===== src/rtl/rf_wb_pkg.sv =====
// Shared types and constants for the register-file writeback queue.
package rf_wb_pkg;

  localparam int XLEN     = 32;
  localparam int AW       = 5;
  localparam int NUM_REGS = 32;

  // One pending register-file write.
  typedef struct packed {
    logic [AW-1:0]   addr;
    logic [XLEN-1:0] data;
  } wb_entry_t;

endpackage


===== src/rtl/rf_wb_fifo.sv =====
// In-order circular buffer of wb_entry_t with wrap-around pointers.
// With RF_WB_BYPASS_EN defined, also exposes all slots in age order
// (index 0 = head) so the top level can search them for forwarding.
module rf_wb_fifo
  import rf_wb_pkg::*;
#(
  parameter int DEPTH = 4
) (
  input  logic                   clk,
  input  logic                   rst_n,
  input  logic                   push,
  input  wb_entry_t              push_entry,
  input  logic                   pop,
  output wb_entry_t              head,
  output logic                   full,
  output logic                   empty,
  output logic [$clog2(DEPTH):0] count
`ifdef RF_WB_BYPASS_EN
  ,
  output wb_entry_t [DEPTH-1:0]  entries
`endif
);

  localparam int PW = $clog2(DEPTH);
  localparam int CW = PW + 1;

  logic [PW-1:0] wr_ptr_q, wr_ptr_d;
  logic [PW-1:0] rd_ptr_q, rd_ptr_d;
  logic [CW-1:0] count_q,  count_d;
  wb_entry_t     mem_q [DEPTH];

  // Next-state for pointers and occupancy; DEPTH is a power of 2 so pointers wrap for free.
  always_comb begin
    // NOTE: every output of a combinational block gets a value on every path, else a latch is inferred.
    wr_ptr_d = wr_ptr_q + PW'(push);
    rd_ptr_d = rd_ptr_q + PW'(pop);
    count_d  = count_q + CW'(push) - CW'(pop);
  end

  // Pointer and occupancy registers.
  always_ff @(posedge clk or negedge rst_n) begin
    // NOTE: sequential state uses non-blocking assignments so every flop samples pre-edge values.
    if (!rst_n) begin
      wr_ptr_q <= '0;
      rd_ptr_q <= '0;
      count_q  <= '0;
    end else begin
      wr_ptr_q <= wr_ptr_d;
      rd_ptr_q <= rd_ptr_d;
      count_q  <= count_d;
    end
  end

  // Entry storage.
  // NOTE: storage is deliberately not reset; slots are only read when the occupancy count marks them valid.
  always_ff @(posedge clk) begin
    if (push) mem_q[wr_ptr_q] <= push_entry;
  end

  assign head  = mem_q[rd_ptr_q];
  assign count = count_q;
  assign full  = (count_q == CW'(DEPTH));
  assign empty = (count_q == '0);

`ifdef RF_WB_BYPASS_EN
  // Age-ordered view of all slots for the forwarding search.
  always_comb begin
    for (int i = 0; i < DEPTH; i++) begin
      entries[i] = mem_q[rd_ptr_q + PW'(i)];
    end
  end
`endif

endmodule


===== src/rtl/rf_writeback_queue.sv =====
// Writeback queue in front of the 32x32 register file: in-order FIFO,
// one-entry registered output stage driving AddrD/DataD/RegWEn, and a
// per-register pending-write scoreboard for RAW hazard detection.
// Optional macro RF_WB_BYPASS_EN adds forwarding outputs (fwd_hit_*/fwd_data_*).
// Address and data widths come from rf_wb_pkg.
module rf_writeback_queue
  import rf_wb_pkg::*;
#(
  parameter int DEPTH = 4
) (
  input  logic                   clk,
  input  logic                   rst_n,
  input  logic                   in_valid,
  output logic                   in_ready,
  input  logic [AW-1:0]          in_addr,
  input  logic [XLEN-1:0]        in_data,
  input  logic                   hold,
  input  logic [AW-1:0]          q_addr_a,
  input  logic [AW-1:0]          q_addr_b,
  output logic                   busy_a,
  output logic                   busy_b,
  output logic [$clog2(DEPTH):0] count,
`ifdef RF_WB_BYPASS_EN
  output logic                   fwd_hit_a,
  output logic                   fwd_hit_b,
  output logic [XLEN-1:0]        fwd_data_a,
  output logic [XLEN-1:0]        fwd_data_b,
`endif
  output logic [AW-1:0]          AddrD,
  output logic [XLEN-1:0]        DataD,
  output logic                   RegWEn
);

  // Up to DEPTH queued plus one in the output stage may be outstanding per register.
  localparam int SBW = $clog2(DEPTH + 2);
  localparam int CW  = $clog2(DEPTH) + 1;

  logic            push, pop, fifo_full, fifo_empty;
  wb_entry_t       fifo_head;
  logic [CW-1:0]   fifo_count;
  logic            regwen_q, regwen_d;
  logic [AW-1:0]   addr_q,   addr_d;
  logic [XLEN-1:0] data_q,   data_d;
  logic [SBW-1:0]  sb_q [NUM_REGS];
  logic [SBW-1:0]  sb_d [NUM_REGS];

  // Writes to x0 complete the handshake but are discarded.
  assign in_ready = !fifo_full;
  assign push     = in_valid && in_ready && (in_addr != '0);
  assign pop      = !fifo_empty && !hold;

`ifdef RF_WB_BYPASS_EN
  wb_entry_t [DEPTH-1:0] fifo_entries;
`endif

  rf_wb_fifo #(.DEPTH(DEPTH)) u_fifo (
    .clk        (clk),
    .rst_n      (rst_n),
    .push       (push),
    .push_entry ('{addr: in_addr, data: in_data}),
    .pop        (pop),
    .head       (fifo_head),
    .full       (fifo_full),
    .empty      (fifo_empty),
`ifdef RF_WB_BYPASS_EN
    .entries    (fifo_entries),
`endif
    .count      (fifo_count)
  );

  // Output stage: a popped entry is presented for exactly one cycle; address/data hold otherwise.
  always_comb begin
    regwen_d = pop;
    addr_d   = pop ? fifo_head.addr : addr_q;
    data_d   = pop ? fifo_head.data : data_q;
  end

  // Scoreboard: count up on accepted write, down as the entry leaves the output stage.
  always_comb begin
    for (int r = 0; r < NUM_REGS; r++) begin
      sb_d[r] = sb_q[r];
      if (push && in_addr == AW'(r))   sb_d[r] = sb_d[r] + SBW'(1);
      if (regwen_q && addr_q == AW'(r)) sb_d[r] = sb_d[r] - SBW'(1);
    end
  end

  // Output stage and scoreboard registers; reset discards everything in flight.
  always_ff @(posedge clk or negedge rst_n) begin
    if (!rst_n) begin
      regwen_q <= 1'b0;
      addr_q   <= '0;
      data_q   <= '0;
      for (int r = 0; r < NUM_REGS; r++) sb_q[r] <= '0;
    end else begin
      regwen_q <= regwen_d;
      addr_q   <= addr_d;
      data_q   <= data_d;
      for (int r = 0; r < NUM_REGS; r++) sb_q[r] <= sb_d[r];
    end
  end

  assign busy_a = (q_addr_a != '0) && (sb_q[q_addr_a] != '0);
  assign busy_b = (q_addr_b != '0) && (sb_q[q_addr_b] != '0);
  assign count  = fifo_count;
  assign AddrD  = addr_q;
  assign DataD  = data_q;
  assign RegWEn = regwen_q;

`ifdef RF_WB_BYPASS_EN
  // Youngest match wins: output stage is oldest, then FIFO from head to tail. Returns {hit, data}.
  function automatic logic [XLEN:0] fwd_lookup(
    input logic [AW-1:0]         q,
    input wb_entry_t [DEPTH-1:0] ents,
    input logic [CW-1:0]         n,
    input logic                  out_vld,
    input logic [AW-1:0]         out_addr,
    input logic [XLEN-1:0]       out_data
  );
    logic [XLEN:0] res;
    res = '0;
    if (q != '0) begin
      if (out_vld && out_addr == q) res = {1'b1, out_data};
      for (int i = 0; i < DEPTH; i++) begin
        if (CW'(i) < n && ents[i].addr == q) res = {1'b1, ents[i].data};
      end
    end
    return res;
  endfunction

  // Forwarding search for both decode source operands.
  always_comb begin
    {fwd_hit_a, fwd_data_a} = fwd_lookup(q_addr_a, fifo_entries, fifo_count, regwen_q, addr_q, data_q);
    {fwd_hit_b, fwd_data_b} = fwd_lookup(q_addr_b, fifo_entries, fifo_count, regwen_q, addr_q, data_q);
  end
`endif

endmodule


===== config.mk =====
export PLATFORM = asap7
export DESIGN_NAME = rf_writeback_queue
export DESIGN_NICKNAME = d
export VERILOG_FILES = /design/src/rtl/rf_wb_pkg.sv /design/src/rtl/rf_wb_fifo.sv /design/src/rtl/rf_writeback_queue.sv
export SDC_FILE = /design/constraint.sdc
export NUM_CORES = 1
export LEC_CHECK = 0
export BUFFER_PORTS_ARGS = -buffer_cell BUFx2_ASAP7_75t_R
export CORE_MARGIN = 2
export CORE_UTILIZATION = 63
export CORNER = BC
export CTS_BUF_LIST = BUFx8_ASAP7_75t_R
export CTS_CLUSTER_SIZE = 20
export DETAILED_ROUTE_END_ITERATION = 16
export PLACE_DENSITY = 0.95
export SLEW_MARGIN = 30
export SYNTH_ARGS = -nofsm -noshare
export SYNTH_HDL_FRONTEND = slang
export SYNTH_HIERARCHICAL = 1
export SYNTH_MINIMUM_KEEP_SIZE = 0
export SYNTH_SLANG_ARGS = --single-unit

===== constraint.sdc =====
# times in ps, capacitances in fF
create_clock -name clk -period 330 [get_ports clk]
set_input_delay 33 -clock clk [delete_from_list [all_inputs] [get_ports clk]]
set_output_delay 33 -clock clk [all_outputs]
set_load 0.5 [all_outputs]

* Yosys cells after proc, flatten, opt, wreduce, memory -nomap -nowiden
Memories as Yosys holds them, arrays and structs flattened. A register that Yosys moved wholly into a read port is not among the register bits. Index checks and enable logic that the tools add are counted.
Word-level totals: input bits 51, output and inout port bits 44, memories 1, register bits 104, memory bits (writable) 148
Cells by class: bitwise logic cells 2, $add $sub $neg 68, magnitude comparators 2, equal/unequal tests 63, mux-type cells 72, reduce and logical (&&, ||, !) cells 81
Memory list:
- u_fifo.mem_q | words 4, width 37, read ports 1, clocked after Yosys merged registers in 1, write ports 1, line rf_wb_fifo.sv:30 | wb_entry_t mem_q [DEPTH];
Operators with widths (number):
- 2-to-1 mux 3 bit | 68
- == test 5 bit, second input constant | 32
- adder 3 x 1 -> 3 bit, second input constant | 32
- subtractor 3 x 1 -> 3 bit, second input constant | 32
- == test 5 x 4 -> 1 bit, second input constant | 16
- logical AND 1 bit | 69
- == test 5 x 3 -> 1 bit, second input constant | 8
- binary-select mux 3 bit (select 5 bit) | 2
- == test 5 x 2 -> 1 bit, second input constant | 4
- nonzero test 5 bit | 3
- >= comparator 6 bit, second input constant | 2
- inverter 5 -> 6 bit | 2
- == test 5 x 1 -> 1 bit, second input constant | 2
- zero test 5 bit | 2
- nonzero test 3 bit | 2
- adder 2 x 1 -> 2 bit | 2
- zero test 1 bit | 4
- adder 3 x 1 -> 3 bit | 1
- == test 3 bit, second input constant | 1
- zero test 3 bit | 1
- subtractor 3 x 1 -> 3 bit | 1
- 2-to-1 mux 1 bit | 2

* Logic depth before layout (Yosys ltp)
Gate-level depths: netlist of run 1.
word-level depth 8, mapped depth 12, mapped depth without buffers 9

* By module
The synthesis of run 1 kept the hierarchy.
By module, submodules not included:
- rf_writeback_queue | sequential area each 50.797 µm², instances 1, area each 126.846 µm², cells each 897
- rf_wb_fifo | sequential area each 45.810 µm², instances 1, area each 109.131 µm², cells each 890

* Worst setup path after synthesis of run 1
OpenSTA, ideal clock, no wires.
path type reg2reg, from register u_fifo.count_q[1], in the netlist u_fifo/count[1], to register u_fifo.count_q[2], in the netlist u_fifo/count[2], arrival time 277.5 ps, clock period less this slack 292.3 ps, slack 37.7 ps, stages on the path, launching flop included 12, setup time 14.7 ps, path buffers 3, cell sequence DFFASRHQNx1 AND3x1 OR2x2 BUFx2 INVx1 BUFx2 BUFx2 XNOR2x2 NOR2x1 FAx1 XNOR2x2 XNOR2x2
Between the ends: elaborated cells between the ends (all ways) 9, classes of those cells add/sub: 2; eq/ne: 1; reduce/logical: 6
RTL lines:
- from (decl) | line rf_wb_fifo.sv:29 | logic [CW-1:0] count_q, count_d;
- from (signal assigned) | line rf_wb_fifo.sv:50 | count_q <= count_d;
- zero test 3 bit | line rf_wb_fifo.sv:63 | assign empty = (count_q == '0);
- named net fifo_empty | line rf_writeback_queue.sv:38 | logic push, pop, fifo_full, fifo_empty;
- zero test 1 bit | line rf_writeback_queue.sv:50 | assign pop = !fifo_empty && !hold;
- logical AND 1 bit | line rf_writeback_queue.sv:50
- named net pop | line rf_writeback_queue.sv:38
- subtractor 3 x 1 -> 3 bit | line rf_wb_fifo.sv:37 | count_d = count_q + CW'(push) - CW'(pop);
- named net u_fifo.count_d[2] | line rf_wb_fifo.sv:29
The timed path passes the listed nets, and every way through them passes these cells.

* Final worst setup path of run 1
from register sb_q[39] (netlist bit), to output busy_a
Between the ends: word-level cells in the longest chain between the ends 5
Ends and longest elaborated chain:
- from (decl) | line rf_writeback_queue.sv:44 | logic [SBW-1:0] sb_q [NUM_REGS];
- binary-select mux 3 bit (select 5 bit) | line rf_writeback_queue.sv:102 | assign busy_a = (q_addr_a != '0) && (sb_q[q_addr_a] != '0);
- 2-to-1 mux 3 bit (implied by the code) (2 in a row) | line rf_writeback_queue.sv:102
- nonzero test 3 bit | line rf_writeback_queue.sv:102
- logical AND 1 bit | line rf_writeback_queue.sv:102
- to (decl) | line rf_writeback_queue.sv:20 | output logic busy_a,
No other way between the ends. The select of a mux whose other input is x is not followed.

==> reports/metrics.yaml, run 1 <==
global_routing:
  grt_pass1_vias: 15700
  grt_use_total_pct: 11.2
  grt_pass1_wl_mm: 7.97
  grt_overflow: 0
  grt_max_degree: 110
pwr:
  leakagePower_nw: 149
  peakVddDrop_mv: 11.9
  p_per_area_nw_per_um2: 28900
synthesis:
  synth_top_area_share_pct: 22.7
  synth_compound_area_share_pct: 16.7
  ys_ff_latch: 289
  synth_comb_area_leader: "simple AND/OR/NAND/NOR gates"
  yosys.area.top_type: "DFFASRHQNx1"
  yosys-top-cells-area: "DFFASRHQNx1, DFFHQNx1, XNOR2x2, AO21x1, OA21x2"
  ys_warn_count: 33
  async_flop_share_pct: 48.8
  syn_area_um2: 236
  synthSimpleGateAreaFrac_pct: 23.7
  post_synth_fa_ha_maj_area_fraction_pct: 0.0865
  seq_area_frac_synth_pct: 40.9
  synth_cells: 1787
  synthXorXnorAreaFrac_pct: 9.15
  synth_cell_types: 47
  avgSynthCellArea_um2: 0.132
  ys.flop_type: "DFFHQNx1"
sta:
  max-slew-margin-rel_pct: 40.8
  rsz0062_at_grt: "no"
  fmax_ghz: 3.56
  fin_crit_sh_pct: 85.1
  hold_viol_final: 0
  fin_skew_ps: 5.10
  setup_tns_ps: 0
  maxSlewViolCount: 0
  worst_slew_pin_slew_ps: 190
  setup_slack_ps: 49.2
  setup_viol: 0
  fin_crit_ps: 281
critical_path:
  reg2regPathDepth: 8
  worstPathArrival_ps: 248
  cp.required_ps: 297
  critPathKind: "register to output pin"
  worstPathMaxFanout: 6
  endpoint_kind: "output pin"
  start_kind: "register"
min_path:
  whs_path_depth: 3
  worstHoldPathType: "input pin to register"
place:
  dp_slack_ps: 42.9
  io_buffer_count: 94
  dp_hpwl_mm: 3.54
  finalWeightedCongestion: 0.602
clock_tree:
  h-tree-depth: 2
  clkTransAtPathRegs_ps: 13
  cts_tree: "done"
  cts.sinks: 289
  root_buffer: "BUFx8"
  clockBufferDepth: 3
  clk_latency_ps: 64
  cts_setup_buffers: 0
  cts_made_buffers: 34
detailed_routing:
  wl_per_cell_um: 2.39
  drtAntennaViolNets: 0
  drc_errors: 0
  drt_iter0_markers: 525
  wl_mm: 5.17
  vias: 17200
  dr.pass1.iters: 5
  vias_per_cell: 7.95
floorplan:
  coreArea_um2: 370
  io_pins: 95
  num_rows: 71
  start_util_pct: 63.9
  die_h_um: 23.4
  die_w_um: 23.4
  die_area_um2: 545
layout:
  nFillCells: 1599
  layout-drive-gt1-share_pct: 32.4
  finalNetCount: 2053
  diodes: 0
  syn_to_final_growth_pct: 8.29
outcome:
  outcome: "finished, final reports clean"
flow_run:
  max-cap-violations: 0
layout by cell type (no fill, tap or decap), types with 90 or more instances in the layout:
cell         Yosys  routed
AND2x2          91      91
AO21x1         188     188
BUFx2           63     130
DFFASRHQNx1    141     141
DFFHQNx1       148     148
INVx1          239     252
OA21x2         113     113
OR3x1           90      90
TIEHIx1          2     141
XNOR2x2        120     120
layer usage:
layer  routed length, um  track usage [%]
M4                   706             2.72
M6                     0                0
M7                     0                0
M5                   235             3.37
M3                  2650             24.4
M2                  1580             23.9
worst max-delay path: stages (launching register included):
cell         delay [ps]
DFFASRHQNx1          58
AND3x1               29
AOI211x1             19
OR4x1                32
AND3x1               14
AO22x1               18
BUFx2                13
final cells by class:
cell class	count	area [um^2]	area share (%)
multi-input cells	1130	117	45.9
tie cells	141	6.17	2.41
clock buffers	40	7.00	2.74
well taps	142	4.14	1.62
clock inverters	18	1.24	0.485
inverters	247	11.0	4.29
repair buffers	158	12.2	4.76
flip-flops and latches	289	96.6	37.8
synthesized netlist by cell type (all sizes together), types with 3 or more instances:
| library cell | count |
|---|---|
| AND4 | 88 |
| AOI211 | 3 |
| INV | 247 |
| BUF | 119 |
| OR4 | 54 |
| AND3 | 61 |
| DFFASRHQN | 141 |
| NAND3 | 3 |
| XOR2 | 7 |
| AND5 | 7 |
| OR5 | 10 |
| AO21 | 220 |
| OA21 | 113 |
| AO32 | 10 |
| DFFHQN | 148 |
| NAND2 | 68 |
| NOR3 | 9 |
| AO22 | 3 |
| XNOR2 | 127 |
| OA211 | 47 |
| NOR2 | 85 |
| OR3 | 91 |
| OR2 | 27 |
| AND2 | 91 |
logic make-up after synthesis:
family                   after synthesis
buffers and inverters                366
other                                  2
AO/OA/AOI/OAI                        401
flip-flops                           289
AND/OR/NAND/NOR                      594
XOR/XNOR                             134
adder cells (fa/ha/maj)                1
per-stage QoR:
| step | cells | hold slack [ps] | area, um^2 | util (%) | total power [mW] |
|---|---|---|---|---|---|
| after floorplan | 1926 | 16.1 | 242 | - | 6.00 |
| after global placement | 2070 | 41.2 | 245 | 66.2 | 6.22 |
| after detailed placement | 2070 | 41.9 | 245 | 66.2 | 6.30 |
| after CTS | 2165 | 4.82 | 256 | 69.1 | 7.34 |
| after global routing | 2165 | 4.18 | 256 | 69.1 | 7.58 |
| final | 2165 | 6.69 | 256 | 69.1 | 7.39 |
sequential cells by signal (all words and copies together) (netlist names):
register,count
u_fifo/mem_q,148
sb_q,96
DataD,32
AddrD,5
u_fifo/count,3
u_fifo/rd_ptr_q,2
u_fifo/wr_ptr_q,2
RegWEn,1
timing repair:
action	4_1_cts	5_1_grt
hold buffers	37	0
gates resized for setup	0	0
hold endpoints to repair	110	0
report_power, final:
part           leakage (nW)  switching (mW)  internal [mW]
combinational           103            1.51           1.82
clock                  6.64           0.486          0.564
sequential             39.4           0.578           2.43
worst paths after layout:
kind,from,to,slack [ps]
max,sb_q[39],busy_a,49
min,in_addr[2],u_fifo/mem_q[1][34],7
max reg2reg,u_fifo/count[1],u_fifo/count[2],58
min reg2reg,sb_q[92],sb_q[92],42
max in group asynchronous,rst_n,DataD[18],239
min in group asynchronous,rst_n,sb_q[31],10
(Power assumes the default switching activity.)
==> inputs of run 2 (changes only) <==
- CORE_UTILIZATION: 63 -> 57
- PLACE_DENSITY: 0.95 -> 0.91
- clock period: 330 -> 230 ps (I/O delays scaled with it)
==> reports/metrics.yaml, run 2 (synthesis gave the netlist of run 1 again) <==
outcome:
  outcome: "complete, but fails checks"
  violations: "setup timing"
layout:
  multi_input_area_um2: 118  # +0.45%
  syn_to_final_growth_pct: 14.1
  largest_register_ffs: 148  # unchanged
  layout-drive-gt1-share_pct: 37.0  # +4.6 points
  mostFrequentLayoutCells: "INVx1, AO21x1, BUFx2, DFFHQNx1"
  diodes: 0  # unchanged
  register_area_um2: 96.6  # unchanged
  finalNetCount: 2194  # +6.9%
  final_common_cell: "INVx1"
  largest-register: "u_fifo/mem_q"
  nFillCells: 1739  # +8.8%
pwr:
  p_per_area_nw_per_um2: 40800  # +41%
  peakVddDrop_mv: 15.4  # +29%
  power.total_mw: 11.0  # +49%
  leakagePower_nw: 162  # +8.6%
detailed_routing:
  wl_mm: 5.56  # +7.5%
  vias: 18100  # +5.1%
  wl_m4_um: 790  # +12%
  dr.pass1.iters: 4  # -1
  drc_errors: 0  # unchanged
  drtAntennaViolNets: 0  # unchanged
  m2_length_mm: 1.68  # +6.5%
  wl_per_cell_um: 2.40  # +0.45%
  drt_iter0_markers: 486  # -7.4%
  wl_m3_mm: 2.89  # +8.9%
  vias_per_cell: 7.81  # -1.8%
critical_path:
  worstPathArrival_ps: 238  # -10 ps
  worstPathMaxFanout: 4  # -2
  reg2regPathDepth: 8  # unchanged
  reg2reg_from: "u_fifo/count[2]"
  start_kind: "register"
  critPathKind: "register to output pin"
  cp.required_ps: 207  # -90 ps
  r2r_setup_slack_ps: -2  # -60 ps
  r2r_end: "sb_q[85]"
  endpoint_kind: "output pin"
floorplan:
  start_util_pct: 58.3  # -5.5 points
  die_h_um: 24.3  # +4.3%
  coreArea_um2: 405  # +9.5%
  die_w_um: 24.3  # +4.3%
  die_area_um2: 593  # +8.7%
  num_rows: 74  # +4.2%
  io_pins: 95  # unchanged
sta:
  max-slew-margin-rel_pct: 47.6  # +6.9 points
  fin_crit_sh_pct: 113
  hold_slack_ps: 1.29  # -5.40 ps
  setup_slack_ps: -30.5  # -79.8 ps
  rsz0062_at_grt: "yes"
  hold_viol_final: 0  # unchanged
  fin_skew_ps: 5.33  # +0.235 ps
  fin_crit_ps: 261
  setup_viol: 6  # +6
  fmax_ghz: 3.84
  worst_slew_pin_slew_ps: 168  # -22.0 ps
  maxSlewViolCount: 0  # unchanged
global_routing:
  grt_overflow: 0  # unchanged
  grt_max_degree: 82  # -25%
  grt_use_total_pct: 10.9  # -0.34 points
  grt_pass1_vias: 16500  # +4.7%
  grt_pass1_wl_mm: 8.47  # +6.2%
clock_tree:
  h-tree-depth: 2  # unchanged
  root_buffer: "BUFx8"
  clk_latency_ps: 64  # about the same
  cts.sinks: 289  # unchanged
  cts_tree: "done"
  clockBufferDepth: 3  # unchanged
  clkTransAtPathRegs_ps: 11  # -2 ps
  cts_made_buffers: 35  # +2.9%
place:
  io_buffer_count: 94  # unchanged
  dp_hpwl_mm: 3.74  # +5.7%
  finalWeightedCongestion: 0.612  # +1.6%
flow_run:
  max-cap-violations: 0  # unchanged
min_path:
  worstHoldPathType: "input pin to async pin"
run 2: worst max-delay path by stage:
stage / from / end / slack [ps]
2_1_floorplan: u_fifo/count[1] / u_fifo/count[2] / -44
3_3_place_gp: u_fifo/count[2] / u_fifo/count[2] / 1
3_5_place_dp: u_fifo/count[2] / u_fifo/count[2] / -4
4_1_cts: sb_q[24] / busy_a / -32
5_1_grt: sb_q[24] / busy_a / -36
6_report: sb_q[24] / busy_a / -31
run 2: final cells by class:
class / instances / area share [%]
well taps: 148 / 1.60
multi-input cells: 1130 / 43.8
flip-flops and latches: 289 / 35.9
inverters: 247 / 4.08
tie cells: 141 / 2.29
clock buffers: 37 / 2.41
repair buffers: 298 / 9.36
clock inverters: 27 / 0.607
run 2: where the power goes:
part           internal, mW  switching (mW)
clock network         0.760           0.716
logic                  2.91            2.45
registers              3.48           0.680
total                  7.15            3.85
run 2: layer usage:
metal | share of wire, % | up-vias | GRT usage, %
M2 | 30 | 9711 | 23.2
M7 | 0 | - | 0
M4 | 14 | 189 | 2.85
M3 | 52 | 1639 | 23.9
M6 | 0 | 0 | 0
M1 | - | 6554 | -
M5 | 3.6 | 0 | 2.56
run 2: timing repair:
item	4_1_cts	5_1_grt
hold endpoints to repair	167	0
hold buffers	69	0
setup endpoints to repair	5	68
setup buffers	36	10
pin swaps	18	23
resized for setup	7	17
cloned	0	2
run 2: stage by stage:
step                setup WS (ps)  TNS, ps  instances  instance area, um^2  utilization (%)
finish                      -30.5    -58.2       2317                  269             66.5
global route                -35.8     -103       2317                  269             66.5
CTS                         -32.3    -53.7       2305                  268             66.1
detailed placement          -4.32    -4.32       2136                  251             62.0
global placement             1.42        0       2136                  251             62.0
floorplan                   -44.1    -64.1       1926                  242                -
run 2: worst max-delay path, cell delays in order (launching register included):
cell and delay [ps]:
DFFASRHQNx1 51, NAND2x1 8, OA211x2 27, OR4x1 27, OR3x1 20, AND3x1 11
AO22x1 18, BUFx3 13
